File: config.mk
export PLATFORM = asap7
export DESIGN_NAME = mdu_iter
export DESIGN_NICKNAME = d
export VERILOG_FILES = /design/src/rtl/mdu_iter.sv
export SDC_FILE = /design/constraint.sdc
export NUM_CORES = 1
export LEC_CHECK = 0
export BUFFER_PORTS_ARGS = -buffer_cell BUFx3_ASAP7_75t_R
export CORE_MARGIN = 3
export CORE_UTILIZATION = 35
export CORNER = BC
export CTS_BUF_LIST = BUFx8_ASAP7_75t_R
export CTS_CLUSTER_SIZE = 30
export DETAILED_ROUTE_END_ITERATION = 8
export GPL_ROUTABILITY_DRIVEN = 0
export GPL_TIMING_DRIVEN = 0
export PLACE_DENSITY_LB_ADDON = 0.25
export SLEW_MARGIN = 15
export SYNTH_ARGS = -nofsm -noshare
export SYNTH_HDL_FRONTEND = slang
export SYNTH_SLANG_ARGS = --single-unit
File: constraint.sdc
# times in ps, capacitances in fF
create_clock -name clk -period 340 [get_ports clk]
set_input_delay 51 -clock clk [delete_from_list [all_inputs] [get_ports clk]]
set_output_delay 51 -clock clk [all_outputs]
set_load 1 [all_outputs]
File: src/rtl/mdu_iter.sv
// Iterative RV32M multiply/divide unit: one bit per clock, fixed XLEN+1 cycle latency.
// Define MDU_DIV_EN to build the restoring divider; otherwise divide ops return 0 after one cycle.
module mdu_iter #(
  parameter int unsigned XLEN = 32
) (
  input  logic            clk,
  input  logic            reset,
  input  logic            start,
  input  logic [2:0]      funct3,
  input  logic [XLEN-1:0] src_a,
  input  logic [XLEN-1:0] src_b,
  output logic            busy,
  output logic            done,
  output logic [XLEN-1:0] result
);

  localparam int unsigned   CW       = $clog2(XLEN + 1);
  localparam logic [CW-1:0] CNT_INIT = CW'(XLEN);
  localparam logic [CW-1:0] CNT_LAST = CW'(1);

  localparam logic [1:0] S_IDLE = 2'd0;
  localparam logic [1:0] S_RUN  = 2'd1;
  localparam logic [1:0] S_FIX  = 2'd2;

  logic [1:0]        state_q, state_d;
  logic [CW-1:0]     cnt_q, cnt_d;
  logic [2:0]        op_q, op_d;
  logic              neg_q, neg_d;
  logic [2*XLEN-1:0] acc_q, acc_d;
  logic [XLEN-1:0]   opb_q, opb_d;
  logic [XLEN-1:0]   result_q, result_d;
  logic              busy_q, busy_d;
  logic              done_q, done_d;

  logic            a_sgn, b_sgn, a_neg, b_neg;
  logic [XLEN-1:0] mag_a, mag_b;
  logic [XLEN-1:0] acc_hi, acc_lo;

  // MULHSU treats only src_a as signed; the U variants treat neither.
  always_comb begin
    a_sgn = funct3[2] ? ~funct3[0] : (funct3[1:0] != 2'b11);
    b_sgn = funct3[2] ? ~funct3[0] : ~funct3[1];
    a_neg = a_sgn & src_a[XLEN-1];
    b_neg = b_sgn & src_b[XLEN-1];
    mag_a = a_neg ? -src_a : src_a;
    mag_b = b_neg ? -src_b : src_b;
  end

  assign acc_hi = acc_q[2*XLEN-1:XLEN];
  assign acc_lo = acc_q[XLEN-1:0];

  // Multiply: acc = {partial, multiplier}; add multiplicand on LSB, shift right with carry.
  logic [XLEN:0]     mul_sum;
  logic [2*XLEN-1:0] mul_acc;
  logic [2*XLEN-1:0] step_acc;

  assign mul_sum = acc_lo[0] ? ({1'b0, acc_hi} + {1'b0, opb_q}) : {1'b0, acc_hi};
  assign mul_acc = {mul_sum, acc_lo[XLEN-1:1]};

  logic [2*XLEN-1:0] prod;
  logic [XLEN-1:0]   mul_res;
  logic [XLEN-1:0]   fix_res;

  assign prod    = neg_q ? -acc_q : acc_q;
  assign mul_res = (op_q[1:0] == 2'b00) ? prod[XLEN-1:0] : prod[2*XLEN-1:XLEN];

`ifdef MDU_DIV_EN
  logic sa_q, sa_d;
  logic bz_q, bz_d;

  // Divide: acc = {remainder, dividend/quotient}; quotient bits shift in at the bottom.
  logic [XLEN:0]     div_shl;
  logic              div_ge;
  logic [XLEN-1:0]   div_sub;
  logic [2*XLEN-1:0] div_acc;
  logic [XLEN-1:0]   quot, rem;

  assign div_shl = {acc_hi, acc_lo[XLEN-1]};
  assign div_ge  = div_shl >= {1'b0, opb_q};
  assign div_sub = div_shl[XLEN-1:0] - opb_q;
  assign div_acc = div_ge ? {div_sub, acc_lo[XLEN-2:0], 1'b1}
                          : {div_shl[XLEN-1:0], acc_lo[XLEN-2:0], 1'b0};

  assign step_acc = op_q[2] ? div_acc : mul_acc;

  // Divide-by-zero leaves |a| in the remainder, so only the quotient needs forcing;
  // min-int / -1 falls out of the magnitude datapath unchanged.
  assign quot    = bz_q ? '1 : (neg_q ? -acc_lo : acc_lo);
  assign rem     = sa_q ? -acc_hi : acc_hi;
  assign fix_res = op_q[2] ? (op_q[1] ? rem : quot) : mul_res;
`else
  assign step_acc = mul_acc;
  assign fix_res  = op_q[2] ? '0 : mul_res;
`endif

  always_comb begin
    state_d  = state_q;
    cnt_d    = cnt_q;
    op_d     = op_q;
    neg_d    = neg_q;
    acc_d    = acc_q;
    opb_d    = opb_q;
    result_d = result_q;
    busy_d   = busy_q;
    done_d   = 1'b0;
`ifdef MDU_DIV_EN
    sa_d     = sa_q;
    bz_d     = bz_q;
`endif
    case (state_q)
      S_IDLE: begin
        if (start) begin
          op_d   = funct3;
          cnt_d  = CNT_INIT;
          busy_d = 1'b1;
          neg_d  = a_neg ^ b_neg;
          if (funct3[2]) begin
`ifdef MDU_DIV_EN
            opb_d   = mag_b;
            acc_d   = {{XLEN{1'b0}}, mag_a};
            sa_d    = a_neg;
            bz_d    = (src_b == '0);
            state_d = S_RUN;
`else
            state_d = S_FIX;
`endif
          end else begin
            opb_d   = mag_a;
            acc_d   = {{XLEN{1'b0}}, mag_b};
            state_d = S_RUN;
          end
        end
      end
      S_RUN: begin
        acc_d = step_acc;
        cnt_d = cnt_q - CNT_LAST;
        if (cnt_q == CNT_LAST) state_d = S_FIX;
      end
      S_FIX: begin
        result_d = fix_res;
        done_d   = 1'b1;
        busy_d   = 1'b0;
        state_d  = S_IDLE;
      end
      default: state_d = S_IDLE;
    endcase
  end

  always_ff @(posedge clk or posedge reset) begin
    if (reset) begin
      state_q  <= S_IDLE;
      cnt_q    <= '0;
      op_q     <= '0;
      neg_q    <= 1'b0;
      acc_q    <= '0;
      opb_q    <= '0;
      result_q <= '0;
      busy_q   <= 1'b0;
      done_q   <= 1'b0;
`ifdef MDU_DIV_EN
      sa_q     <= 1'b0;
      bz_q     <= 1'b0;
`endif
    end else begin
      state_q  <= state_d;
      cnt_q    <= cnt_d;
      op_q     <= op_d;
      neg_q    <= neg_d;
      acc_q    <= acc_d;
      opb_q    <= opb_d;
      result_q <= result_d;
      busy_q   <= busy_d;
      done_q   <= done_d;
`ifdef MDU_DIV_EN
      sa_q     <= sa_d;
      bz_q     <= bz_d;
`endif
    end
  end

  assign busy   = busy_q;
  assign done   = done_q;
  assign result = result_q;

endmodule
==> flow_summary.toml, run 1 <==
[worst_setup_path]
worst-endpoint-required_ps = 385
rr_endpoint = "acc_q[57]"
crit_arrival_ps = 375
worstRegToRegCells = 12
r2r_slack_ps = 10
cp-startpoint = "acc_q[32]"
end_kind = "register"
r2r_start = "acc_q[32]"
cp_max_fo = 10
startpoint_type = "register"
crit_end = "acc_q[57]"
crit_type = "reg -> reg"

[pwr]
pwr-share-comb_pct = 72.9
internal-power_mw = 3.78
seq_power_share_pct = 19.3
power_density_nw_per_um2 = 31600
p_clk_share_pct = 7.8
power.leakage_nw = 125
p_sw_share_pct = 43.1
peakVddDrop_mv = 6.58
p_switching_mw = 2.86

[finish]
insertedDiodeCount = 0
drive_above_1_share_pct = 43.0
final_core_util_pct = 40.4
fill_cells = 2677
nets = 1752
seq_area_um2 = 53.8
instances_no_fill = 1862
multi_input_area_um2 = 117
final_cell_mix = "142 x DFFASRHQNx1, 142 x TIEHIx1, 122 x BUFx2, 112 x OA21x2, 106 x XNOR2x2"
area.growth.synth_to_final_pct = 13.7
final_cell_area_um2 = 210

[drt]
dr.first_iter.drc_count = 341
wl_m4_um = 454
wl_m3_um = 2390
wirelength_um = 5010
drc_errors = 0
avgViaCountPerCell = 7.73
ant_nets = 0
drtPass1Iterations = 4
wl_per_cell_um = 2.69
vias = 14400
wl_m2_um = 2010

[timing]
hold_viol = 0
maxClockFrequency_mhz = 3030
worst_pin_slew_ps = 102
setup-tns-final_ps = 0
rsz0062_at_grt = "false"
final.setup_skew_ps = 5.53
setup_viol = 0
relSlewSlack_pct = 68.2
drv_slew = 0
fin_crit_ps = 330
finalCritPeriodShare_pct = 97.0

[clocking]
cts_buffer_depth = 2
cts-resized-gates = 0
htree_levels = 4
cts_root_buf = "BUFx8"
cts_tree = "built"
numCtsBuffers = 17
postCtsSetupRepairBufs = 0
insertion_delay_ps = 52
hold_buffers = 0
clk_pin_slew_ps = 13
clock_sinks = 142

[logic_synthesis]
yosysSeqAreaShare_pct = 29.1
async_flop_share_pct = 100
ys_types = 40
yosysWarnings = 1
ys_ff_latch = 142
syn_inst = 1415
synthFlopType = "DFFASRHQNx1"
synth_area_per_cell_um2 = 0.131
netlist_area_um2 = 185

[place]
place_inst = 1830
dp_hpwl_um = 4080
io_buffers = 103
dpl-instance-area_um2 = 206

[job]
cap_violations = 0

[global_route]
grt_pass1_vias = 12700
grt_pass1_wl_um = 7420
grt_max_degree = 44
grt.overflow.total = 0
grt_use_total_pct = 7.11

[hold_path]
min_path_type = "in -> async"

[die]
dieHeight_um = 29.0
start_util_pct = 35.5
die_width_um = 29.0
die_area_um2 = 840
top_level_ports = 104
core-area_um2 = 521
fp-row-count = 84

[run_status]
status = "finished clean"
[synth_stat cells, types with 30 or more instances]
library cell | instances | share of area, %
NAND2x1 | 84 | 4.0
AND4x1 | 46 | 2.5
XOR2x2 | 63 | 5.5
BUFx2 | 122 | 4.8
AND3x1 | 56 | 2.7
OR3x1 | 79 | 3.7
MAJx2 | 31 | 2.2
INVx1 | 100 | 2.4
DFFASRHQNx1 | 142 | 29
OR2x2 | 42 | 2.0
OAI21x1 | 46 | 2.9
XNOR2x2 | 106 | 9.2
OA211x2 | 30 | 1.9
AND2x2 | 64 | 3.0
AO21x1 | 97 | 4.6
AOI21x1 | 39 | 2.5
OA21x2 | 112 | 6.2
[registers in the layout, summed over array words and instances, names as in the netlist]
name,count
neg_q,1
result,32
op_q,3
opb_q,32
done,1
cnt_q,6
state_q,2
busy,1
acc_q,64
[how the worst min path moves through the flow]
stage	start	endpoint	depth (start not counted)
final	reset	result[28]	2
after floorplan	result[27]	result[27]	1
after global placement	result[27]	result[27]	1
after global routing	reset	result[28]	2
after detailed placement	result[27]	result[27]	1
after CTS	reset	result[28]	2
[area by class of cell]
cell class	count	area share [%]
Sequential cell	142	25.6
Clock inverter	13	0.423
Buffer	124	4.32
Timing Repair Buffer	106	4.75
Tie cell	142	2.96
Multi-Input combinational cell	1048	55.9
Tap cell	168	2.33
Clock buffer	19	1.58
Inverter	100	2.10
[worst max-delay path: stages, from the launching register on]
cell	delay, ps
DFFASRHQNx1	38
BUFx2	27
NOR2x1	14
FAx1	22
MAJx2	25
MAJx2	23
OA211x2	28
OA21x2	23
OR4x1	26
OA211x2	29
XNOR2x2	21
OR3x1	20
AO32x1	21
[power groups by stage]
stage                     sequential (mW)  combinational [mW]  clock (mW)
final                                1.28                4.84       0.520
after floorplan                      1.25                4.19           0
after CTS                            1.28                4.83       0.528
after global placement               1.30                4.79           0
after global routing                 1.30                5.02       0.552
after detailed placement             1.29                4.82           0
[kinds of logic after synthesis]
logic type               Yosys count  synth area share [%]
XOR/XNOR                         171                  14.9
AND/OR/NAND/NOR                  432                  21.6
buffers and inverters            224                  7.28
adder cells (fa/ha/maj)           32                  2.31
other                              1                0.0237
flip-flops                       142                  29.1
AO/OA/AOI/OAI                    413                  24.8
[metal layers]
| layer | share of wire (%) | track usage, % |
|---|---|---|
| M4 | 9.1 | 2.36 |
| M3 | 48 | 13.9 |
| M2 | 40 | 16.4 |
| M7 | 0 | 0 |
| M5 | 3.1 | 1.97 |
| M6 | 0.020 | 0 |
[metrics by stage]
step / hold slack (ps) / setup WS [ps] / total power, mW
floorplan: 36.9 / 16.9 / 5.45
global placement: 38.7 / -95.8 / 6.09
detailed placement: 38.8 / -12.3 / 6.11
CTS: 8.30 / 12.7 / 6.63
global route: 8.70 / 2.14 / 6.87
finish: 12.3 / 10.1 / 6.64
No activity file was read; power rests on OpenSTA's default activity.
==> inputs of run 2 (changes only) <==
Settings changed: CORE_UTILIZATION 35 to 40.
==> flow_summary.toml, run 2 (synthesis results as in run 1) <==
[timing]
holdWs_ps = 17.4
fin_crit_ps = 328
rsz0062_at_grt = "false"
drv_slew = 0
relSlewSlack_pct = 68.4
finalCritPeriodShare_pct = 96.5
final.setup_skew_ps = 3.86
fin_ws_ps = 11.8
maxClockFrequency_mhz = 3050
setup-tns-final_ps = 0
worst_pin_slew_ps = 101
setup_viol = 0
hold_viol = 0

[clocking]
cts_tree = "built"
insertion_delay_ps = 51
clk_pin_slew_ps = 14
numCtsBuffers = 17
clock_sinks = 142
cts-resized-gates = 0
cts_root_buf = "BUFx8"
hold_buffers = 0
cts_buffer_depth = 2
postCtsSetupRepairBufs = 0
htree_levels = 4

[drt]
drtPass1Iterations = 4
wl_per_cell_um = 2.60
vias = 14400
wirelength_um = 4820
ant_nets = 0
dr.first_iter.drc_count = 285
avgViaCountPerCell = 7.76
drc_errors = 0

[finish]
instances_no_fill = 1850
area.growth.synth_to_final_pct = 13.6
largest_register_ff_count = 64
nets = 1752
insertedDiodeCount = 0
drive_above_1_share_pct = 43.1
top_register = "acc_q"
final_cell_area_um2 = 210
final_cell_mix = "142 x DFFASRHQNx1, 142 x TIEHIx1, 122 x BUFx2, 112 x OA21x2, 106 x XNOR2x2"

[pwr]
pwr-share-comb_pct = 72.6
peakVddDrop_mv = 6.97
p_switching_mw = 2.84
internal-power_mw = 3.80
power_density_nw_per_um2 = 31600
seq_power_share_pct = 19.2
p_sw_share_pct = 42.8
p_clk_share_pct = 8.2
power.leakage_nw = 125

[place]
io_buffers = 103
place_ws_ps = -11.2
dpl-instance-area_um2 = 205
dp_hpwl_um = 3930
place_inst = 1818

[worst_setup_path]
r2r_slack_ps = 12
crit_type = "reg -> reg"
rr_endpoint = "result[17]"
r2r_start = "acc_q[0]"
end_kind = "register"
crit_arrival_ps = 373
worstRegToRegCells = 10
worst-endpoint-required_ps = 384
cp_max_fo = 9
startpoint_type = "register"

[global_route]
grt_max_degree = 50
grt.overflow.total = 0
grt_use_total_pct = 7.42
grt_pass1_vias = 12600
grt_pass1_wl_um = 7180

[die]
fp-row-count = 78
die_area_um2 = 756
core-area_um2 = 451
die_width_um = 27.5
top_level_ports = 104
dieHeight_um = 27.5
start_util_pct = 40.9

[job]
cap_violations = 0

[run_status]
status = "finished clean"

[hold_path]
min_path_type = "in -> async"
run 2: cell count changes in the layout (fill, tap and decap cells not counted), sizes merged:
| cell | before | now |
|---|---|---|
| INV | 113 | 111 |
| BUF | 249 | 251 |
run 2: routing by layer:
layer / up-vias / GRT usage, % / wire (µm)
M1: 5353 / - / -
M2: 8159 / 17.5 / 1910
M3: 772 / 14.6 / 2320
M4: 79 / 2.03 / 450
M5: 2 / 1.85 / 132
M6: 0 / 0 / 0
M7: - / 0 / 0
run 2: worst max-delay path, stage by stage, from the launching register on:
cell and delay [ps]:
DFFASRHQNx1 39, BUFx2 24, AND5x1 40, AND3x1 39, AND4x1 37, AND3x1 27
AND3x1 30, AO21x1 17, XNOR2x2 28, AND2x2 15, AO221x1 21
run 2: power groups by stage:
| stage | registers (mW) | clock network (mW) | logic, mW |
|---|---|---|---|
| 3_5_place_dp | 1.29 | 0 | 4.80 |
| 5_1_grt | 1.29 | 0.571 | 5.00 |
| 3_3_place_gp | 1.30 | 0 | 4.77 |
| 2_1_floorplan | 1.25 | 0 | 4.19 |
| 4_1_cts | 1.28 | 0.550 | 4.80 |
| 6_report | 1.28 | 0.544 | 4.82 |
run 2: worst max-delay path by stage:
stage                    from         end
floorplan            src_a[4]   opb_q[26]
global placement        reset    cnt_q[2]
detailed placement   src_a[3]   opb_q[26]
CTS                 acc_q[32]   acc_q[57]
global route        acc_q[32]   acc_q[57]
finish               acc_q[0]  result[17]
run 2: cell type report:
cell class / instances / area [µm²]
Sequential cell: 142 / 53.8
Tie cell: 142 / 6.21
Timing Repair Buffer: 106 / 9.97
Inverter: 100 / 4.40
Buffer: 124 / 9.07
Clock buffer: 21 / 3.67
Fill cell: 2368 / 242
Clock inverter: 11 / 0.773
Multi-Input combinational cell: 1048 / 117
Tap cell: 156 / 4.55
run 2: metrics by stage:
step | util [%] | power [mW]
final | 46.5 | 6.64
after global routing | 46.5 | 6.86
after CTS | 46.5 | 6.63
after detailed placement | 45.5 | 6.09
after global placement | 45.3 | 6.06
after floorplan | - | 5.45
==> inputs of run 3 (changes only) <==
Settings changed: CORE_ASPECT_RATIO set to 0.6, CORE_UTILIZATION 40 to 50.
==> flow_summary.toml, run 3 (synthesis results as in run 1) <==
[run_status]
status = "finished clean"

[global_route]
grt_use_total_pct = 9.29
grt_max_degree = 50
grt.overflow.total = 0
grt_pass1_vias = 12900
grt_pass1_wl_um = 7530

[finish]
insertedDiodeCount = 0
drive_above_1_share_pct = 43.2
fill_cells = 1986
nets = 1753
instances_no_fill = 1803
seq_area_um2 = 53.8
final_core_util_pct = 57.8
top_register = "acc_q"
multi_input_area_um2 = 117
final_cell_area_um2 = 209
area.growth.synth_to_final_pct = 12.9
final_cell_mix = "142 x DFFASRHQNx1, 142 x TIEHIx1, 122 x BUFx2, 112 x OA21x2"
largest_register_ff_count = 64

[worst_setup_path]
crit_type = "reg -> reg"
slowest_stage = "DFFASRHQNx1"
startpoint_type = "register"
crit_arrival_ps = 367
crit_buf_inv = 2
worst-endpoint-required_ps = 376
end_kind = "register"
cp_top_family = "compound AO/OA/AOI/OAI gates"
path_cells = "BUFx2, INVx1, FAx1, MAJx2, MAJx2, OA211x2, OA21x2, OR4x1, OA211x2, OAI21x1, AO21x1, AO32x1"
max_stage_delay_ps = 39
cp_max_fo = 9

[place]
io_buffers = 103
dp_hpwl_um = 4150
place_ws_ps = -12.3
dpl-instance-area_um2 = 204
place_inst = 1770

[drt]
ant_nets = 0
wl_per_cell_um = 2.86
drc_errors = 0
wl_m2_um = 1990
vias = 15200
wl_m4_um = 937
wl_m3_um = 2020
avgViaCountPerCell = 8.40
drtPass1Iterations = 4
wirelength_um = 5160
dr.first_iter.drc_count = 420

[pwr]
power.leakage_nw = 126
power_mw = 6.73
power_density_nw_per_um2 = 32300
peakVddDrop_mv = 8.84

[clocking]
insertion_delay_ps = 53
numCtsBuffers = 17
clock_sinks = 142
postCtsSetupRepairBufs = 0
cts_tree = "built"
cts_root_buf = "BUFx8"
cts_buffer_depth = 2
htree_levels = 4
clk_pin_slew_ps = 15

[die]
top_level_ports = 104
start_util_pct = 51.1
core-area_um2 = 361
die_width_um = 30.8
die_area_um2 = 644
dieHeight_um = 20.9
fp-row-count = 54

[timing]
fin_crit_ps = 331
worst_pin_slew_ps = 113
holdWs_ps = 10.6
rsz0062_at_grt = "false"
maxClockFrequency_mhz = 3020
hold_viol = 0
fin_ws_ps = 8.61
drv_slew = 0
relSlewSlack_pct = 64.7
finalCritPeriodShare_pct = 97.5
final.setup_skew_ps = 4.84
setup_viol = 0
setup-tns-final_ps = 0

[job]
cap_violations = 0

[hold_path]
min_path_type = "in -> async"
==> run 3: timing repair <==
action / 4_1_cts / 5_1_grt
hold buffers: 1 / 0
resized for setup: 0 / 1
hold endpoints to repair: 6 / 0
endpoints found under the setup margin: 0 / 1
==> run 3: area by class of cell <==
class                           count  share of cell area, %
Tie cell                          142                   2.98
Buffer                            124                   4.35
Clock buffer                       20                   1.68
Multi-Input combinational cell   1048                   56.3
Tap cell                          108                   1.51
Inverter                          100                   2.11
Clock inverter                     12                  0.489
Sequential cell                   142                   25.8
Timing Repair Buffer              107                   4.81
==> run 3: metal layers <==
metal	GRT usage [%]	vias up	share of wire (%)
M5	2.71	4	4.0
M1	-	5355	-
M2	23.9	8242	39
M3	14.6	1407	39
M7	0.0352	-	0
M4	4.55	143	18
M6	0	0	0.019
==> run 3: worst paths after layout <==
check,startpoint,end,slack [ps],cells past startpoint
worst max-delay path,acc_q[33],acc_q[63],9,12
worst min-delay path,reset,result[5],11,3
worst max register to register,acc_q[33],acc_q[63],9,12
worst min register to register,result[28],result[28],39,1
max in group asynchronous,reset,acc_q[27],242,5
min in group clk,src_a[25],opb_q[25],17,3
==> run 3: worst reg2reg max path: cells and delay by family, from the launching register on <==
| kind | cells | stage delay (ps) |
|---|---|---|
| AND/OR/NAND/NOR | 1 | 28 |
| AO/OA/AOI/OAI | 6 | 138 |
| adder cells (fa/ha/maj) | 3 | 71 |
| buffers and inverters | 2 | 42 |
| flip-flops | 1 | 39 |
==> run 3: power breakdown <==
part / leakage, nW / switching (mW) / internal, mW
logic: 105 / 2.40 / 2.49
registers: 16.4 / 0.264 / 1.02
clock network: 3.79 / 0.273 / 0.285
